--- src/rtl/axis_vlan_tag_decoder_qinq.sv ---
// Ingress VLAN classifier/stripper for 32-bit AXI-Stream frames with optional Q-in-Q parsing.
// Emits untagged frames with C-VLAN on tdest and S-VLAN on tid; keeps saturating frame counters.
module axis_vlan_tag_decoder_qinq #(
  parameter logic [15:0] CVLAN_TPID    = 16'h8100,
  parameter logic [15:0] SVLAN_TPID    = 16'h88a8,
  parameter bit          QINQ_ENABLE   = 1'b1,
  parameter int          COUNTER_WIDTH = 32
) (
  input  logic                     clk,
  input  logic                     rst,
  input  logic [31:0]              axi_rx_tdata,
  input  logic [3:0]               axi_rx_tkeep,
  input  logic                     axi_rx_tvalid,
  output logic                     axi_rx_tready,
  input  logic                     axi_rx_tlast,
  input  logic                     axi_rx_tuser,
  output logic [31:0]              axi_tx_tdata,
  output logic [3:0]               axi_tx_tkeep,
  output logic                     axi_tx_tvalid,
  input  logic                     axi_tx_tready,
  output logic                     axi_tx_tlast,
  output logic [11:0]              axi_tx_tid,
  output logic [11:0]              axi_tx_tdest,
  output logic                     axi_tx_tuser,
  input  logic [11:0]              port_vlan,
  input  logic [11:0]              vlan_min,
  input  logic [11:0]              vlan_max,
  input  logic                     drop_tagged,
  input  logic                     drop_untagged,
  output logic [COUNTER_WIDTH-1:0] frames_forwarded,
  output logic [COUNTER_WIDTH-1:0] frames_dropped
);

  typedef enum logic [2:0] {S_HDR, S_TAG1, S_TAG2, S_FLUSH, S_BODY, S_DROP} state_t;

  localparam logic [COUNTER_WIDTH-1:0] CNT_MAX = {COUNTER_WIDTH{1'b1}};
  localparam logic [COUNTER_WIDTH-1:0] CNT_ONE = {{(COUNTER_WIDTH-1){1'b0}}, 1'b1};

  function automatic logic in_range(input logic [11:0] v, input logic [11:0] lo, input logic [11:0] hi);
    return (v >= lo) && (v <= hi);
  endfunction

  state_t      state_r;
  logic [1:0]  hdr_cnt_r;
  logic [1:0]  flush_idx_r;
  logic [1:0]  flush_last_r;
  logic        end_in_flush_r;
  logic [31:0] buf_data_r [4];
  logic [3:0]  buf_keep_r [4];
  logic        acc_user_r;
  logic [11:0] cvid_r;
  logic [11:0] svid_r;
  logic [11:0] port_vlan_r;
  logic [11:0] vlan_min_r;
  logic [11:0] vlan_max_r;
  logic        drop_tagged_r;
  logic        drop_untagged_r;
  logic [31:0] tx_data_r;
  logic [3:0]  tx_keep_r;
  logic        tx_valid_r;
  logic        tx_last_r;
  logic [11:0] tx_tid_r;
  logic [11:0] tx_tdest_r;
  logic        tx_user_r;
  logic        fwd_pulse_r;
  logic        drop_pulse_r;
  logic [COUNTER_WIDTH-1:0] cnt_fwd_r;
  logic [COUNTER_WIDTH-1:0] cnt_drop_r;

  logic        rx_ready_s;
  logic        rx_fire_s;
  logic        load_ok_s;
  logic [15:0] tpid_s;
  logic [11:0] vid_s;
  logic [11:0] tag_cvid_s;
  logic        dec_drop_s;
  logic        dec_tag2_s;
  logic        dec_untag_s;
  logic [11:0] dec_cvid_s;
  logic [11:0] dec_svid_s;

  // TPID in bytes 0-1 of the tag beat, VID is the low 12 bits of the TCI in bytes 2-3
  assign tpid_s     = {axi_rx_tdata[7:0], axi_rx_tdata[15:8]};
  assign vid_s      = {axi_rx_tdata[19:16], axi_rx_tdata[31:24]};
  assign tag_cvid_s = (vid_s == 12'd0) ? port_vlan_r : vid_s;
  assign load_ok_s  = !tx_valid_r || axi_tx_tready;
  assign rx_fire_s  = axi_rx_tvalid && rx_ready_s;

  // Input backpressure: only FLUSH and a stalled BODY hold off the upstream MAC
  always_comb begin
    rx_ready_s = 1'b0;
    if (rst) begin
      rx_ready_s = 1'b0;
    end else begin
      case (state_r)
        S_HDR, S_TAG1, S_TAG2, S_DROP: rx_ready_s = 1'b1;
        S_FLUSH:                       rx_ready_s = 1'b0;
        S_BODY:                        rx_ready_s = load_ok_s;
        default:                       rx_ready_s = 1'b0;
      endcase
    end
  end

  // Classification of the current tag beat; only meaningful when a beat is accepted in TAG1/TAG2
  always_comb begin
    dec_drop_s  = 1'b0;
    dec_tag2_s  = 1'b0;
    dec_untag_s = 1'b0;
    dec_cvid_s  = port_vlan_r;
    dec_svid_s  = 12'd0;
    case (state_r)
      S_TAG1: begin
        if (tpid_s == CVLAN_TPID) begin
          dec_cvid_s = tag_cvid_s;
          dec_drop_s = (vid_s == 12'hfff) || drop_tagged_r || axi_rx_tlast ||
                       !in_range(tag_cvid_s, vlan_min_r, vlan_max_r);
        end else if ((tpid_s == SVLAN_TPID) && QINQ_ENABLE) begin
          dec_drop_s = (vid_s == 12'hfff) || axi_rx_tlast;
          dec_tag2_s = !((vid_s == 12'hfff) || axi_rx_tlast);
        end else begin
          dec_untag_s = 1'b1;
          dec_drop_s  = drop_untagged_r || !in_range(port_vlan_r, vlan_min_r, vlan_max_r);
        end
      end
      S_TAG2: begin
        dec_svid_s = svid_r;
        if (tpid_s == CVLAN_TPID) begin
          dec_cvid_s = tag_cvid_s;
          dec_drop_s = (vid_s == 12'hfff) || drop_tagged_r || axi_rx_tlast ||
                       !in_range(tag_cvid_s, vlan_min_r, vlan_max_r);
        end else begin
          dec_drop_s = 1'b1;
        end
      end
      default: begin
        dec_drop_s = 1'b0;
      end
    endcase
  end

  // Frame parser FSM with the registered output stage
  always_ff @(posedge clk) begin
    if (rst) begin
      state_r         <= S_HDR;
      hdr_cnt_r       <= 2'd0;
      flush_idx_r     <= 2'd0;
      flush_last_r    <= 2'd0;
      end_in_flush_r  <= 1'b0;
      for (int i = 0; i < 4; i++) begin
        buf_data_r[i] <= 32'd0;
        buf_keep_r[i] <= 4'd0;
      end
      acc_user_r      <= 1'b0;
      cvid_r          <= 12'd0;
      svid_r          <= 12'd0;
      port_vlan_r     <= 12'd0;
      vlan_min_r      <= 12'd0;
      vlan_max_r      <= 12'd0;
      drop_tagged_r   <= 1'b0;
      drop_untagged_r <= 1'b0;
      tx_data_r       <= 32'd0;
      tx_keep_r       <= 4'd0;
      tx_valid_r      <= 1'b0;
      tx_last_r       <= 1'b0;
      tx_tid_r        <= 12'd0;
      tx_tdest_r      <= 12'd0;
      tx_user_r       <= 1'b0;
      fwd_pulse_r     <= 1'b0;
      drop_pulse_r    <= 1'b0;
    end else begin
      fwd_pulse_r  <= 1'b0;
      drop_pulse_r <= 1'b0;
      if (tx_valid_r && axi_tx_tready) begin
        tx_valid_r <= 1'b0;
      end
      case (state_r)
        S_HDR: begin
          if (rx_fire_s) begin
            buf_data_r[hdr_cnt_r] <= axi_rx_tdata;
            buf_keep_r[hdr_cnt_r] <= axi_rx_tkeep;
            if (hdr_cnt_r == 2'd0) begin
              port_vlan_r     <= port_vlan;
              vlan_min_r      <= vlan_min;
              vlan_max_r      <= vlan_max;
              drop_tagged_r   <= drop_tagged;
              drop_untagged_r <= drop_untagged;
              acc_user_r      <= axi_rx_tuser;
            end else begin
              acc_user_r      <= acc_user_r | axi_rx_tuser;
            end
            if (axi_rx_tlast) begin
              drop_pulse_r <= 1'b1;
              hdr_cnt_r    <= 2'd0;
            end else if (hdr_cnt_r == 2'd2) begin
              hdr_cnt_r    <= 2'd0;
              state_r      <= S_TAG1;
            end else begin
              hdr_cnt_r    <= hdr_cnt_r + 2'd1;
            end
          end
        end
        S_TAG1, S_TAG2: begin
          if (rx_fire_s) begin
            acc_user_r <= acc_user_r | axi_rx_tuser;
            if (dec_drop_s) begin
              drop_pulse_r <= 1'b1;
              state_r      <= axi_rx_tlast ? S_HDR : S_DROP;
            end else if (dec_tag2_s) begin
              svid_r  <= vid_s;
              state_r <= S_TAG2;
            end else begin
              fwd_pulse_r    <= 1'b1;
              cvid_r         <= dec_cvid_s;
              svid_r         <= dec_svid_s;
              buf_data_r[3]  <= axi_rx_tdata;
              buf_keep_r[3]  <= axi_rx_tkeep;
              flush_last_r   <= dec_untag_s ? 2'd3 : 2'd2;
              end_in_flush_r <= axi_rx_tlast;
              state_r        <= S_FLUSH;
              // Launch the first buffered word now so output starts the very next cycle
              if (load_ok_s) begin
                tx_data_r   <= buf_data_r[0];
                tx_keep_r   <= buf_keep_r[0];
                tx_valid_r  <= 1'b1;
                tx_last_r   <= 1'b0;
                tx_user_r   <= 1'b0;
                tx_tid_r    <= dec_svid_s;
                tx_tdest_r  <= dec_cvid_s;
                flush_idx_r <= 2'd1;
              end else begin
                flush_idx_r <= 2'd0;
              end
            end
          end
        end
        S_FLUSH: begin
          if (load_ok_s) begin
            tx_data_r  <= buf_data_r[flush_idx_r];
            tx_keep_r  <= buf_keep_r[flush_idx_r];
            tx_valid_r <= 1'b1;
            tx_last_r  <= end_in_flush_r && (flush_idx_r == flush_last_r);
            tx_user_r  <= end_in_flush_r && (flush_idx_r == flush_last_r) && acc_user_r;
            tx_tid_r   <= svid_r;
            tx_tdest_r <= cvid_r;
            if (flush_idx_r == flush_last_r) begin
              state_r <= end_in_flush_r ? S_HDR : S_BODY;
            end else begin
              flush_idx_r <= flush_idx_r + 2'd1;
            end
          end
        end
        S_BODY: begin
          if (rx_fire_s) begin
            tx_data_r  <= axi_rx_tdata;
            tx_keep_r  <= axi_rx_tkeep;
            tx_valid_r <= 1'b1;
            tx_last_r  <= axi_rx_tlast;
            tx_user_r  <= axi_rx_tlast && (acc_user_r | axi_rx_tuser);
            tx_tid_r   <= svid_r;
            tx_tdest_r <= cvid_r;
            acc_user_r <= acc_user_r | axi_rx_tuser;
            if (axi_rx_tlast) begin
              state_r <= S_HDR;
            end
          end
        end
        S_DROP: begin
          if (rx_fire_s && axi_rx_tlast) begin
            state_r <= S_HDR;
          end
        end
        default: begin
          state_r <= S_HDR;
        end
      endcase
    end
  end

  // Saturating statistics, updated the cycle after each frame decision
  always_ff @(posedge clk) begin
    if (rst) begin
      cnt_fwd_r  <= {COUNTER_WIDTH{1'b0}};
      cnt_drop_r <= {COUNTER_WIDTH{1'b0}};
    end else begin
      if (fwd_pulse_r && (cnt_fwd_r != CNT_MAX)) begin
        cnt_fwd_r <= cnt_fwd_r + CNT_ONE;
      end
      if (drop_pulse_r && (cnt_drop_r != CNT_MAX)) begin
        cnt_drop_r <= cnt_drop_r + CNT_ONE;
      end
    end
  end

  assign axi_rx_tready    = rx_ready_s;
  assign axi_tx_tdata     = tx_data_r;
  assign axi_tx_tkeep     = tx_keep_r;
  assign axi_tx_tvalid    = tx_valid_r;
  assign axi_tx_tlast     = tx_last_r;
  assign axi_tx_tid       = tx_tid_r;
  assign axi_tx_tdest     = tx_tdest_r;
  assign axi_tx_tuser     = tx_user_r;
  assign frames_forwarded = cnt_fwd_r;
  assign frames_dropped   = cnt_drop_r;

endmodule

--- config.mk ---
export PLATFORM = ihp-sg13g2
export DESIGN_NAME = axis_vlan_tag_decoder_qinq
export DESIGN_NICKNAME = d
export VERILOG_FILES = /design/src/rtl/axis_vlan_tag_decoder_qinq.sv
export SDC_FILE = /design/constraint.sdc
export NUM_CORES = 1
export LEC_CHECK = 0
export BUFFER_PORTS_ARGS = -buffer_cell sg13g2_buf_2
export CORE_UTILIZATION = 54
export DETAILED_ROUTE_END_ITERATION = 8
export HOLD_SLACK_MARGIN = 0.03
export PLACE_DENSITY_LB_ADDON = 0.25
export SLEW_MARGIN = 20
export SYNTH_ARGS = -nofsm -noshare
export SYNTH_HDL_FRONTEND = slang
export SYNTH_SLANG_ARGS = --single-unit
--- constraint.sdc ---
create_clock -name clk -period 2.55 [get_ports clk]
set_clock_uncertainty 0.1 [all_clocks]
set_input_delay 0.255 -clock clk [delete_from_list [all_inputs] [get_ports clk]]
set_output_delay 0.255 -clock clk [all_outputs]
set_load 0.01 [all_outputs]
==> results by group, run 1 <==
Status
  – Outcome: finished clean

Synthesis
  – Most used flip-flop cell after synthesis: dfrbpq_1
  – Syn Std Cell Area: 34600 um^2
  – Cell variety after synth: 37
  – Mapped Cells: 2112
  – Post-synth top area cell: dfrbpq_1
  – Yosys reg bits: 348
  – Synth Warn #: 1
  – Post-synthesis sequential area ratio: 49.3%
  – Top area cells in the synthesized netlist: dfrbpq_1 (49%), nand2_1 (8.6%), o21ai_1 (4.1%)
  – Syn Area/Cell: 16.4 um^2
  – Yosys top cell area share: 49.3%

Cells and area
  – Area Growth Syn to Fin: 23.3%
  – Multi-input logic area: 14900 um^2
  – Fillers: 2986
  – Fin area: 42700 um^2
  – Sequential cell area: 17100 um^2
  – Share of cells above drive strength 1: 12.4%
  – ANT cells: 0
  – Util after Layout: 67.8%
  – Layout Nets: 2899

Floorplan
  – Die area: 83000 um^2
  – Std-Cell Rows: 66
  – Initial core utilization: 54.9%
  – DIE HEIGHT: 288 um
  – I/O pin total: 208
  – Core Footprint: 63000 um^2
  – Tapcells: 0
  – Die X: 288 um

Placed design
  – Dpl hpwl: 55100 um
  – IO Port Bufs: 207
  – Placer congestion estimate: 0.573
  – Area after DPL: 39200 um^2

Timing
  – Fin. Hold Viols: 0
  – Max transition margin: 82.9%
  – Max-fanout violation count: 0
  – Final setup fails: 0
  – WHS: 0.0620 ns
  – Final Slew Violations: 0
  – Worst-Margin Slew: 0.428 ns
  – Final cycle utilization of the critical path: 95.9%
  – Fmax: 0.409 GHz
  – Final Critical Period: 2.44 ns
  – Setup_tns: 0 ns

Worst setup path
  – Worst setup path startpoint: axi_rx_tdata[10]
  – Startpoint types: primary input
  – Setup slack, reg-to-reg: 0.14 ns
  – Critical Path AT: 2.55 ns
  – Crit path capture type: register
  – Reg2reg end: axi_tx_tkeep[1]$_SDFFE_PP0P_
  – Crit Path Max Fanout: 7
  – RR Startpoint: port_vlan_r[7]$_SDFFE_PP0P_
  – Worst Reg2Reg Path Length in Cells: 14
  – CP endpoint: axi_tx_tkeep[1]$_SDFFE_PP0P_
  – Critical Path RT: 2.66 ns
  – Setup CP Type: in -> reg

Global route
  – Number of global-route vias before repair: 16573
  – Pin count of the biggest net entering global routing: 9
  – Congestion Overflow GR: 0
  – Global-route wire length before repair: 112000 um
  – Total GRT Usage: 11.0%
  – Initial antenna violation count: 0

Clocking
  – CTS tree: built
  – H-tree level count: 3
  – CTS buffer count: 53
  – Max clock buf depth: 3
  – Root buffer cell: buf_8
  – Clock-pin slew on the worst setup and hold paths: 0.03 ns
  – CTS Sinks: 348
  – Worst-Skew Late Latency: 0.33 ns

Power and ir drop
  – Static Leak: 1530 nW
  – PD cells: 304 nW/um^2
  – Max IR drop VDD: 6.93 mV

Hold path
  – Hold Crit Class: in -> reg

Route
  – DRC viols: 0
  – Initial DRC Count: 911
  – Routed len/inst: 25.4 um
  – Post-DR vias/cell: 5.77
  – Routed wire length: 71700 um
  – First drt pass iteration count: 5
  – Routed Antenna Nets: 0
  – DR vias: 16288

Flow run
  – Total of max-cap violations: 0
where the power goes:
part | internal [mW] | switching, mW
clock | 2.98 | 1.62
combinational | 0.338 | 0.429
sequential | 7.55 | 0.0766
how the worst min path moves through the flow:
stage	startpoint	endpoint	slack, ns	depth (start not counted)
global route	rst	cvid_r[11]$_SDFFE_PP0P_	0.03	2
global placement	buf_data_r[2][19]$_SDFFCE_PN0P_	buf_data_r[2][19]$_SDFFCE_PN0P_	0.18	2
detailed placement	buf_data_r[1][0]$_SDFFCE_PN0P_	buf_data_r[1][0]$_SDFFCE_PN0P_	0.19	2
CTS	rst	cvid_r[11]$_SDFFE_PP0P_	0.03	2
finish	rst	cvid_r[11]$_SDFFE_PP0P_	0.06	2
floorplan	buf_data_r[1][0]$_SDFFCE_PN0P_	buf_data_r[1][0]$_SDFFCE_PN0P_	0.17	2
timing repair:
| item | CTS | global route |
|---|---|---|
| setup buffers | 0 | 3 |
| hold buffers | 60 | 0 |
| endpoints found under the hold margin | 106 | 0 |
| endpoints found under the setup margin | 0 | 105 |
| resized for setup | 0 | 11 |
routing by layer:
| layer | track usage, % | vias up | routed length [um] |
|---|---|---|---|
| Metal1 | - | 8462 | - |
| Metal2 | 27.5 | 7319 | 37600 |
| Metal3 | 17.3 | 495 | 31100 |
| Metal4 | 0.292 | 12 | 2920 |
| Metal5 | 0 | - | 52 |
cell usage in the layout, fill, tap and decap left out, types with 25 or more instances in the layout:
master / instances
a21oi_1: 113
a22oi_1: 63
and2_1: 28
and3_1: 47
buf_1: 219
buf_16: 50
buf_2: 235
buf_8: 35
dfrbpq_1: 346
dlygate4sd3_1: 60
inv_1: 52
mux2_1: 41
mux4_1: 36
nand2_1: 411
nand2b_1: 55
nand3_1: 69
nand3b_1: 25
nand4_1: 39
nor2_1: 122
nor2b_1: 68
o21ai_1: 157
or2_1: 44
tiehi: 348
xnor2_1: 32
xor2_1: 37
worst max-delay path: stages:
cell and delay [ns]:
dlygate4sd3_1 0.44, nor3_1 0.13, nand4_1 0.10, buf_2 0.11
nor2b_1 0.07, buf_2 0.11, nand3b_1 0.14, a21oi_2 0.11
nand4_1 0.13, a21o_1 0.15, a221oi_1 0.17, buf_4 0.21
buf_16 0.10, buf_8 0.07, nand3_1 0.12, and3_1 0.12
synthesized netlist by cell type, types with 13 or more instances:
master / number
a21oi_1: 114
a22oi_1: 63
and2_1: 28
and3_1: 47
buf_1: 173
buf_2: 35
buf_4: 13
buf_8: 17
dfrbpq_1: 348
inv_1: 52
mux2_1: 41
mux4_1: 36
nand2_1: 411
nand2b_1: 55
nand3_1: 69
nand3b_1: 25
nand4_1: 39
nor2_1: 123
nor2b_1: 69
nor3_1: 18
o21ai_1: 157
or2_1: 44
xnor2_1: 32
xor2_1: 37
per-stage QoR:
step	power (mW)	std cells	worst slack [ns]
final	13.0	2822	0.106
after global routing	13.3	2822	-0.0153
after CTS	13.0	2820	0.00421
after detailed placement	8.37	2702	-0.164
after global placement	8.35	2702	-0.0993
after floorplan	8.15	2459	0.157
kinds of logic (layout without fill, tap and decap cells):
logic type	Yosys count	after routing	share of synthesized area, %
flops	348	348	49.3
mux	77	77	6.11
xor+xnor	69	69	2.89
buf+inv	295	658	7.62
compound gates	356	356	9.94
other cells	1	348	0.0210
simple gates	966	966	24.1
state kept, by name, summed over array words and instances, names as in the netlist, 2 cells and up, named ones only:
signal	count
axi_tx_tdata	32
axi_tx_tdest	12
axi_tx_tid	12
axi_tx_tkeep	4
buf_data_r	128
buf_keep_r	16
cvid_r	12
flush_idx_r	2
flush_last_r	2
frames_dropped	32
frames_forwarded	32
hdr_cnt_r	2
port_vlan_r	12
state_r	3
svid_r	12
vlan_max_r	12
vlan_min_r	12
cell type report:
cell class                      count  share of cell area, %
Clock inverter                      1                 0.0255
Sequential cell                   348                   40.0
Multi-Input combinational cell   1468                   35.0
Clock buffer                       57                   5.60
Timing Repair Buffer              547                   12.8
Inverter                           53                  0.689
Tie cell                          348                   5.92
(Power assumes the default switching activity.)
==> inputs of run 2 (changes only) <==
Settings changed: CORE_UTILIZATION 54 to 55.
Clock period 2.55 ns to 2.7 ns, I/O delays scaled along.
==> run 2 against run 1 <==
  * Global-route usage is essentially flat
  * Via count shrank 1.0%
  * Sequential share of layout area grew 0.43 points
  * Register-to-register slack gained 0.11 ns
  * First-iteration DRC count grew 11%
  * Non-clock buffer count shrank 23
  * Critical endpoint is now axi_tx_tdata[26]$_SDFFE_PP0P_
==> results by group, run 2 (synthesized netlist as in run 1, its figures left out) <==
Global route
  – Global-route wire length before repair: 109000 um (-2.8%)
  – Initial antenna violation count: 0 (unchanged)
  – Pin count of the biggest net entering global routing: 9 (unchanged)
  – Congestion Overflow GR: 0 (unchanged)
  – Total GRT Usage: 11.1% (+0.039 points)
  – Number of global-route vias before repair: 16136 (-2.6%)

Cells and area
  – Sequential cell area: 17000 um^2 (about the same)
  – Share of cells above drive strength 1: 11.5% (-0.90 points)
  – Layout Nets: 2876 (-0.79%)
  – Util after Layout: 68.6% (+0.82 points)
  – Multi-input logic area: 14900 um^2 (about the same)
  – Commonest non-fill, non-tap cell in the layout: nand2_1
  – Max FFs per register: 128 (unchanged)
  – Fillers: 2898 (-2.9%)
  – Most frequent cells in the layout: nand2_1 (411), dfrbpq_1 (348), tiehi (348)
  – Area Growth Syn to Fin: 22.0%
  – ANT cells: 0 (unchanged)
  – Largest Register: buf_data_r

Timing
  – Max-fanout violation count: 0 (unchanged)
  – Fin. Hold Viols: 0 (unchanged)
  – Max transition margin: 84.1% (+1.2 points)
  – Final cycle utilization of the critical path: 93.9%
  – Final Critical Period: 2.54 ns
  – Fmax: 0.394 GHz
  – Final Slew Violations: 0 (unchanged)
  – Worst-Margin Slew: 0.399 ns (-0.0297 ns)
  – WHS: 0.0648 ns (+0.00280 ns)
  – RSZ-0062 raised after global routing: false
  – Setup_tns: 0 ns (unchanged)
  – Final setup fails: 0 (unchanged)

Clocking
  – Worst-Skew Late Latency: 0.33 ns (about the same)
  – H-tree level count: 3 (unchanged)
  – CTS tree: built
  – CTS Sinks: 348 (unchanged)
  – Clock-pin slew on the worst setup and hold paths: 0.03 ns (about the same)
  – CTS buffer count: 53 (unchanged)
  – Root buffer cell: buf_8
  – Max clock buf depth: 3 (unchanged)

Worst setup path
  – Setup CP Type: in -> reg
  – RR Startpoint: port_vlan_r[9]$_SDFFE_PP0P_
  – Critical Path Most Common Cell: buf_1
  – Critical Path RT: 2.80 ns (+0.14 ns)
  – Slowest cell delay on critical path: 0.24 ns (-0.20 ns)
  – Worst Reg2Reg Path Length in Cells: 11 (-3)
  – Crit Path Max Fanout: 7 (unchanged)
  – Crit path capture type: register
  – Setup slack, reg-to-reg: 0.25 ns (+0.11 ns)
  – Worst Path Buf+Inv: 6 (unchanged)
  – Crit-path leading delay family: simple AND/OR/NAND/NOR gates
  – Reg2reg end: axi_tx_tdata[26]$_SDFFE_PP0P_
  – Critical-path cell list: buf_2 > nor4_2 > buf_2 > buf_1 > buf_1 > nand4_1 > a22oi_1 > nand4_1 > and4_1 > nor4_1 > o21ai_1 > a221oi_1 > buf_4 > buf_1 > or2_1 > and3_1
  – Startpoint types: primary input
  – Critical Path AT: 2.64 ns (+0.09 ns)
  – Slowest CP cell: a221oi_1

Hold path
  – Hold path startpoint: axi_rx_tdata[1]
  – Hold Crit Endpoint: buf_data_r[2][1]$_SDFFCE_PN0P_
  – Min-Delay Path Depth: 3 (+1)
  – Hold Crit Class: in -> reg

Route
  – Post-DR vias/cell: 5.76 (-0.22%)
  – Routed len/inst: 25.3 um (-0.40%)
  – Routed wire length: 70900 um (-1.2%)
  – First drt pass iteration count: 5 (unchanged)
  – DRC viols: 0 (unchanged)
  – Routed Antenna Nets: 0 (unchanged)
  – DR vias: 16120 (-1.0%)
  – Initial DRC Count: 1012 (+11%)

Placed design
  – IO Port Bufs: 207 (unchanged)
  – Dpl hpwl: 54500 um (-1.2%)
  – Placer congestion estimate: 0.561 (-2.1%)

Power and ir drop
  – Combinational share of power: 5.8% (about the same)
  – Sw Ratio: 16.1% (-0.21 points)
  – Static Leak: 1460 nW (-4.6%)
  – Max IR drop VDD: 11.2 mV (+61%)
  – PD cells: 290 nW/um^2 (-4.9%)
  – Seq pwr share: 58.9% (+0.2 points)
  – Internal Power: 10.3 mW (-5.7%)
  – Clk network pwr share: 35.3% (about the same)
  – Switch Pwr: 1.97 mW (-7.2%)

Floorplan
  – Core Footprint: 61600 um^2 (-2.3%)
  – Die X: 286 um (-0.80%)
  – Initial core utilization: 56.2% (+1.3 points)
  – Die area: 81700 um^2 (-1.6%)
  – I/O pin total: 208 (unchanged)
  – DIE HEIGHT: 286 um (-0.80%)
  – Std-Cell Rows: 65 (-1.5%)
  – Tapcells: 0 (unchanged)

Flow run
  – Total of max-cap violations: 0 (unchanged)

Status
  – Outcome: finished clean
## run 2: cell types whose count changed in the layout (fill, tap and decap cells not counted), sizes merged
cell,delta
buf,-17
dlygate4sd3,-6
## run 2: worst max path at each step
stage / startpoint / endpoint / slack, ns / cells after the start
after floorplan: axi_rx_tdata[16] / buf_data_r[3][10]$_DFFE_PP_ / 0.29 / 18
after global placement: axi_rx_tdata[16] / axi_tx_tdest[9]$_SDFFE_PP0P_ / 0.01 / 17
after detailed placement: axi_rx_tdata[19] / axi_tx_tdata[26]$_SDFFE_PP0P_ / -0.09 / 15
after CTS: axi_rx_tdata[6] / axi_tx_tdest[6]$_SDFFE_PP0P_ / 0.03 / 15
after global routing: axi_rx_tdata[16] / axi_tx_tdata[26]$_SDFFE_PP0P_ / 0.002 / 16
final: axi_rx_tdata[16] / axi_tx_tdata[26]$_SDFFE_PP0P_ / 0.16 / 16
## run 2: cell type report
class	count	area share [%]
Clock buffer	57	5.66
Clock inverter	1	0.0258
Inverter	53	0.696
Multi-Input combinational cell	1468	35.3
Sequential cell	348	40.4
Tie cell	348	5.98
Timing Repair Buffer	524	11.9
## run 2: per-stage QoR
stage                     setup slack (ns)  instances  power, mW  area, um^2
after floorplan                      0.292       2459       7.70       37100
after global placement             0.00987       2681       7.88       38900
after detailed placement           -0.0876       2681       7.90       38900
after CTS                           0.0259       2790       12.2       42100
after global routing               0.00209       2799       12.5       42200
final                                0.164       2799       12.2       42200
## run 2: power by group through the flow
stage	clock network (mW)	registers [mW]	logic [mW]
after floorplan	0	7.22	0.483
after global placement	0	7.25	0.627
after detailed placement	0	7.26	0.639
after CTS	4.35	7.20	0.689
after global routing	4.53	7.21	0.784
final	4.32	7.20	0.710
## run 2: layer usage
metal | GRT usage, % | vias to the layer above | wire length [um]
Metal4 | 0.535 | 10 | 3020
Metal1 | - | 8404 | -
Metal3 | 17.3 | 494 | 30700
Metal5 | 0.0636 | - | 201
Metal2 | 27.4 | 7212 | 36900
## run 2: tightest hold or removal path: stages
cell and delay, ns:
buf_2 0.09, nand2_1 0.04, o21ai_1 0.05
## run 2: repair_timing
| action | CTS | global route |
|---|---|---|
| endpoints found under the setup margin | 0 | 100 |
| setup buffers | 0 | 6 |
| hold buffers | 51 | 3 |
| hold endpoints to repair | 67 | 3 |
| gates resized for setup | 0 | 1 |
==> inputs of run 3 (changes only) <==
Settings changed: PLACE_DENSITY_LB_ADDON 0.25 to 0.1.
==> run 3 against run 2 <==
  * Fmax rose by 0.52%
  * Critical endpoint is now axi_tx_tdest[0]$_SDFFE_PP0P_
  * Total power barely moved
  * Final cell count fell by 0.61%
  * Largest power group unchanged
  * Die area did not move
  * First-iteration DRC count fell by 7.4%
  * Combinational power fell by 2%
  * Largest cell class unchanged
  * Highest routed layer unchanged
  * Critical path depth fell by 2
  * Global-route usage rose by 0.050 points
==> results by group, run 3 (synthesized netlist as in run 1, its figures left out) <==
Floorplan
  – DIE HEIGHT: 286 um (unchanged)
  – Std-Cell Rows: 65 (unchanged)
  – Tapcells: 0 (unchanged)
  – I/O pin total: 208 (unchanged)
  – Die X: 286 um (unchanged)
  – Initial core utilization: 56.2% (unchanged)
  – Core Footprint: 61600 um^2 (unchanged)
  – Die area: 81700 um^2 (unchanged)

Power and ir drop
  – PD cells: 291 nW/um^2 (+0.39%)
  – Static Leak: 1460 nW (-0.51%)
  – Switch Pwr: 1.98 mW (+0.51%)
  – Internal Power: 10.2 mW (about the same)
  – Clk network pwr share: 35.4% (about the same)
  – Seq pwr share: 58.9% (about the same)
  – Max IR drop VDD: 9.91 mV (-11%)
  – Combinational share of power: 5.7% (about the same)
  – Sw Ratio: 16.2% (+0.073 points)

Global route
  – Number of global-route vias before repair: 16095 (-0.25%)
  – Total GRT Usage: 11.1% (+0.050 points)
  – Initial antenna violation count: 0 (unchanged)
  – Global-route wire length before repair: 109000 um (+0.36%)
  – Congestion Overflow GR: 0 (unchanged)
  – Pin count of the biggest net entering global routing: 9 (unchanged)

Route
  – Routed len/inst: 25.5 um (+0.83%)
  – Post-DR vias/cell: 5.77 (+0.24%)
  – First drt pass iteration count: 5 (unchanged)
  – Initial DRC Count: 937 (-7.4%)
  – DRC viols: 0 (unchanged)
  – Routed wire length: 71000 um (+0.22%)
  – DR vias: 16060 (-0.37%)
  – Routed Antenna Nets: 0 (unchanged)

Clocking
  – Clock-pin slew on the worst setup and hold paths: 0.03 ns (about the same)
  – Worst-Skew Late Latency: 0.33 ns (about the same)
  – CTS buffer count: 53 (unchanged)
  – CTS tree: built
  – CTS Sinks: 348 (unchanged)
  – Root buffer cell: buf_8
  – H-tree level count: 3 (unchanged)
  – Max clock buf depth: 3 (unchanged)

Worst setup path
  – Critical Path RT: 2.79 ns (about the same)
  – Slowest CP cell: nor4_2
  – Worst Path Buf+Inv: 5 (-1)
  – Startpoint types: primary input
  – Crit Path Max Fanout: 8 (+1)
  – Crit path capture type: register
  – Setup CP Type: in -> reg
  – Crit-path leading delay family: simple AND/OR/NAND/NOR gates
  – Critical-path cell list: buf_2 > nor4_2 > buf_2 > nand4_1 > a221oi_1 > nand4_1 > nor4_2 > nor4_2 > a221oi_1 > buf_2 > buf_8 > buf_1 > nand2_1 > a21oi_1
  – Slowest cell delay on critical path: 0.28 ns (+0.04 ns)
  – Critical Path AT: 2.62 ns (-0.02 ns)

Timing
  – Final cycle utilization of the critical path: 93.4% (-0.48 points)
  – Final setup fails: 0 (unchanged)
  – Max transition margin: 81.4% (-2.7 points)
  – Final Slew Violations: 0 (unchanged)
  – Final Critical Period: 2.52 ns (-0.0131 ns)
  – Worst-Margin Slew: 0.466 ns (+0.0678 ns)
  – Setup_tns: 0 ns (unchanged)
  – Fmax: 0.396 GHz (+0.52%)
  – Max-fanout violation count: 0 (unchanged)
  – WHS: 0.0566 ns (-0.00821 ns)
  – Fin. Hold Viols: 0 (unchanged)
  – Final worst setup slack: 0.178 ns (+0.0131 ns)
  – RSZ-0062 raised after global routing: false

Hold path
  – Hold Crit Class: in -> reg

Placed design
  – Post-Place Setup Slack: -0.0951 ns (-0.00747 ns)
  – Area after DPL: 38700 um^2 (-0.32%)
  – Placer congestion estimate: 0.555 (-1.2%)
  – Dpl hpwl: 54700 um (+0.42%)
  – IO Port Bufs: 207 (unchanged)

Cells and area
  – Area Growth Syn to Fin: 21.6%
  – Fin area: 42100 um^2 (-0.34%)
  – Commonest non-fill, non-tap cell in the layout: nand2_1
  – Layout Nets: 2859 (-0.59%)
  – Util after Layout: 68.3% (-0.23 points)
  – Largest Register: buf_data_r
  – Max FFs per register: 128 (unchanged)
  – Share of cells above drive strength 1: 11.5% (+0.034 points)
  – Most frequent cells in the layout: nand2_1 (411), dfrbpq_1 (348), tiehi (348)
  – ANT cells: 0 (unchanged)

Flow run
  – Total of max-cap violations: 0 (unchanged)

Status
  – Outcome: finished clean
[run 3: power by group through the flow]
stage               logic, mW  registers (mW)  clock network [mW]
floorplan               0.483            7.22                   0
global placement        0.622            7.26                   0
detailed placement      0.632            7.26                   0
CTS                     0.680            7.20                4.37
global route            0.771            7.21                4.56
finish                  0.699            7.20                4.33
[run 3: path summary, 6_finish.rpt]
path,from,to,slack (ns),cells after the start
setup / recovery,axi_rx_tdata[19],axi_tx_tdest[0]$_SDFFE_PP0P_,0.18,14
hold reg to reg,buf_data_r[1][19]$_SDFFCE_PN0P_,buf_data_r[1][19]$_SDFFCE_PN0P_,0.19,2
hold / removal,axi_rx_tdata[14],buf_data_r[0][14]$_SDFFCE_PN0P_,0.06,3
setup reg to reg,port_vlan_r[3]$_SDFFE_PP0P_,axi_tx_tdest[0]$_SDFFE_PP0P_,0.26,13
[run 3: through the flow]
| step | instances | total power, mW |
|---|---|---|
| global route | 2782 | 12.5 |
| floorplan | 2459 | 7.70 |
| detailed placement | 2667 | 7.89 |
| global placement | 2666 | 7.88 |
| CTS | 2776 | 12.3 |
| finish | 2782 | 12.2 |
[run 3: metal layers]
metal | routed length, um | GRT usage (%) | part of all wire [%] | vias to the layer above
Metal1 | - | - | - | 8362
Metal2 | 37600 | 27.8 | 53 | 7273
Metal3 | 30800 | 17.5 | 43 | 423
Metal4 | 2610 | 0.0996 | 3.7 | 2
Metal5 | 18 | 0 | 0.025 | -
[run 3: final cells by class]
class	instances	area, um^2
multi-input combinational	1468	14900
fill	2990	19500
inverter	53	294
tie	348	2530
timing repair buffer	507	4890
sequential	348	17000
clock buffer	57	2390
clock inverter	1	10.9
[run 3: worst register-to-register path: cells and delay by family, from the launching register on]
family / cells / stage delay [ns]
AOI/OAI and AO/OA: 2 / 0.33
xor gates and xnor gates: 1 / 0.10
buffers and inverters: 4 / 0.57
DFF: 1 / 0.28
and+or+nand+nor: 6 / 0.92
[run 3: timing repair]
action                     4_1_cts  5_1_grt
setup endpoints to repair        0        1
hold buffers                    51        6
gates resized for setup          0        1
hold endpoints to repair        67        5
setup buffers                    0        0
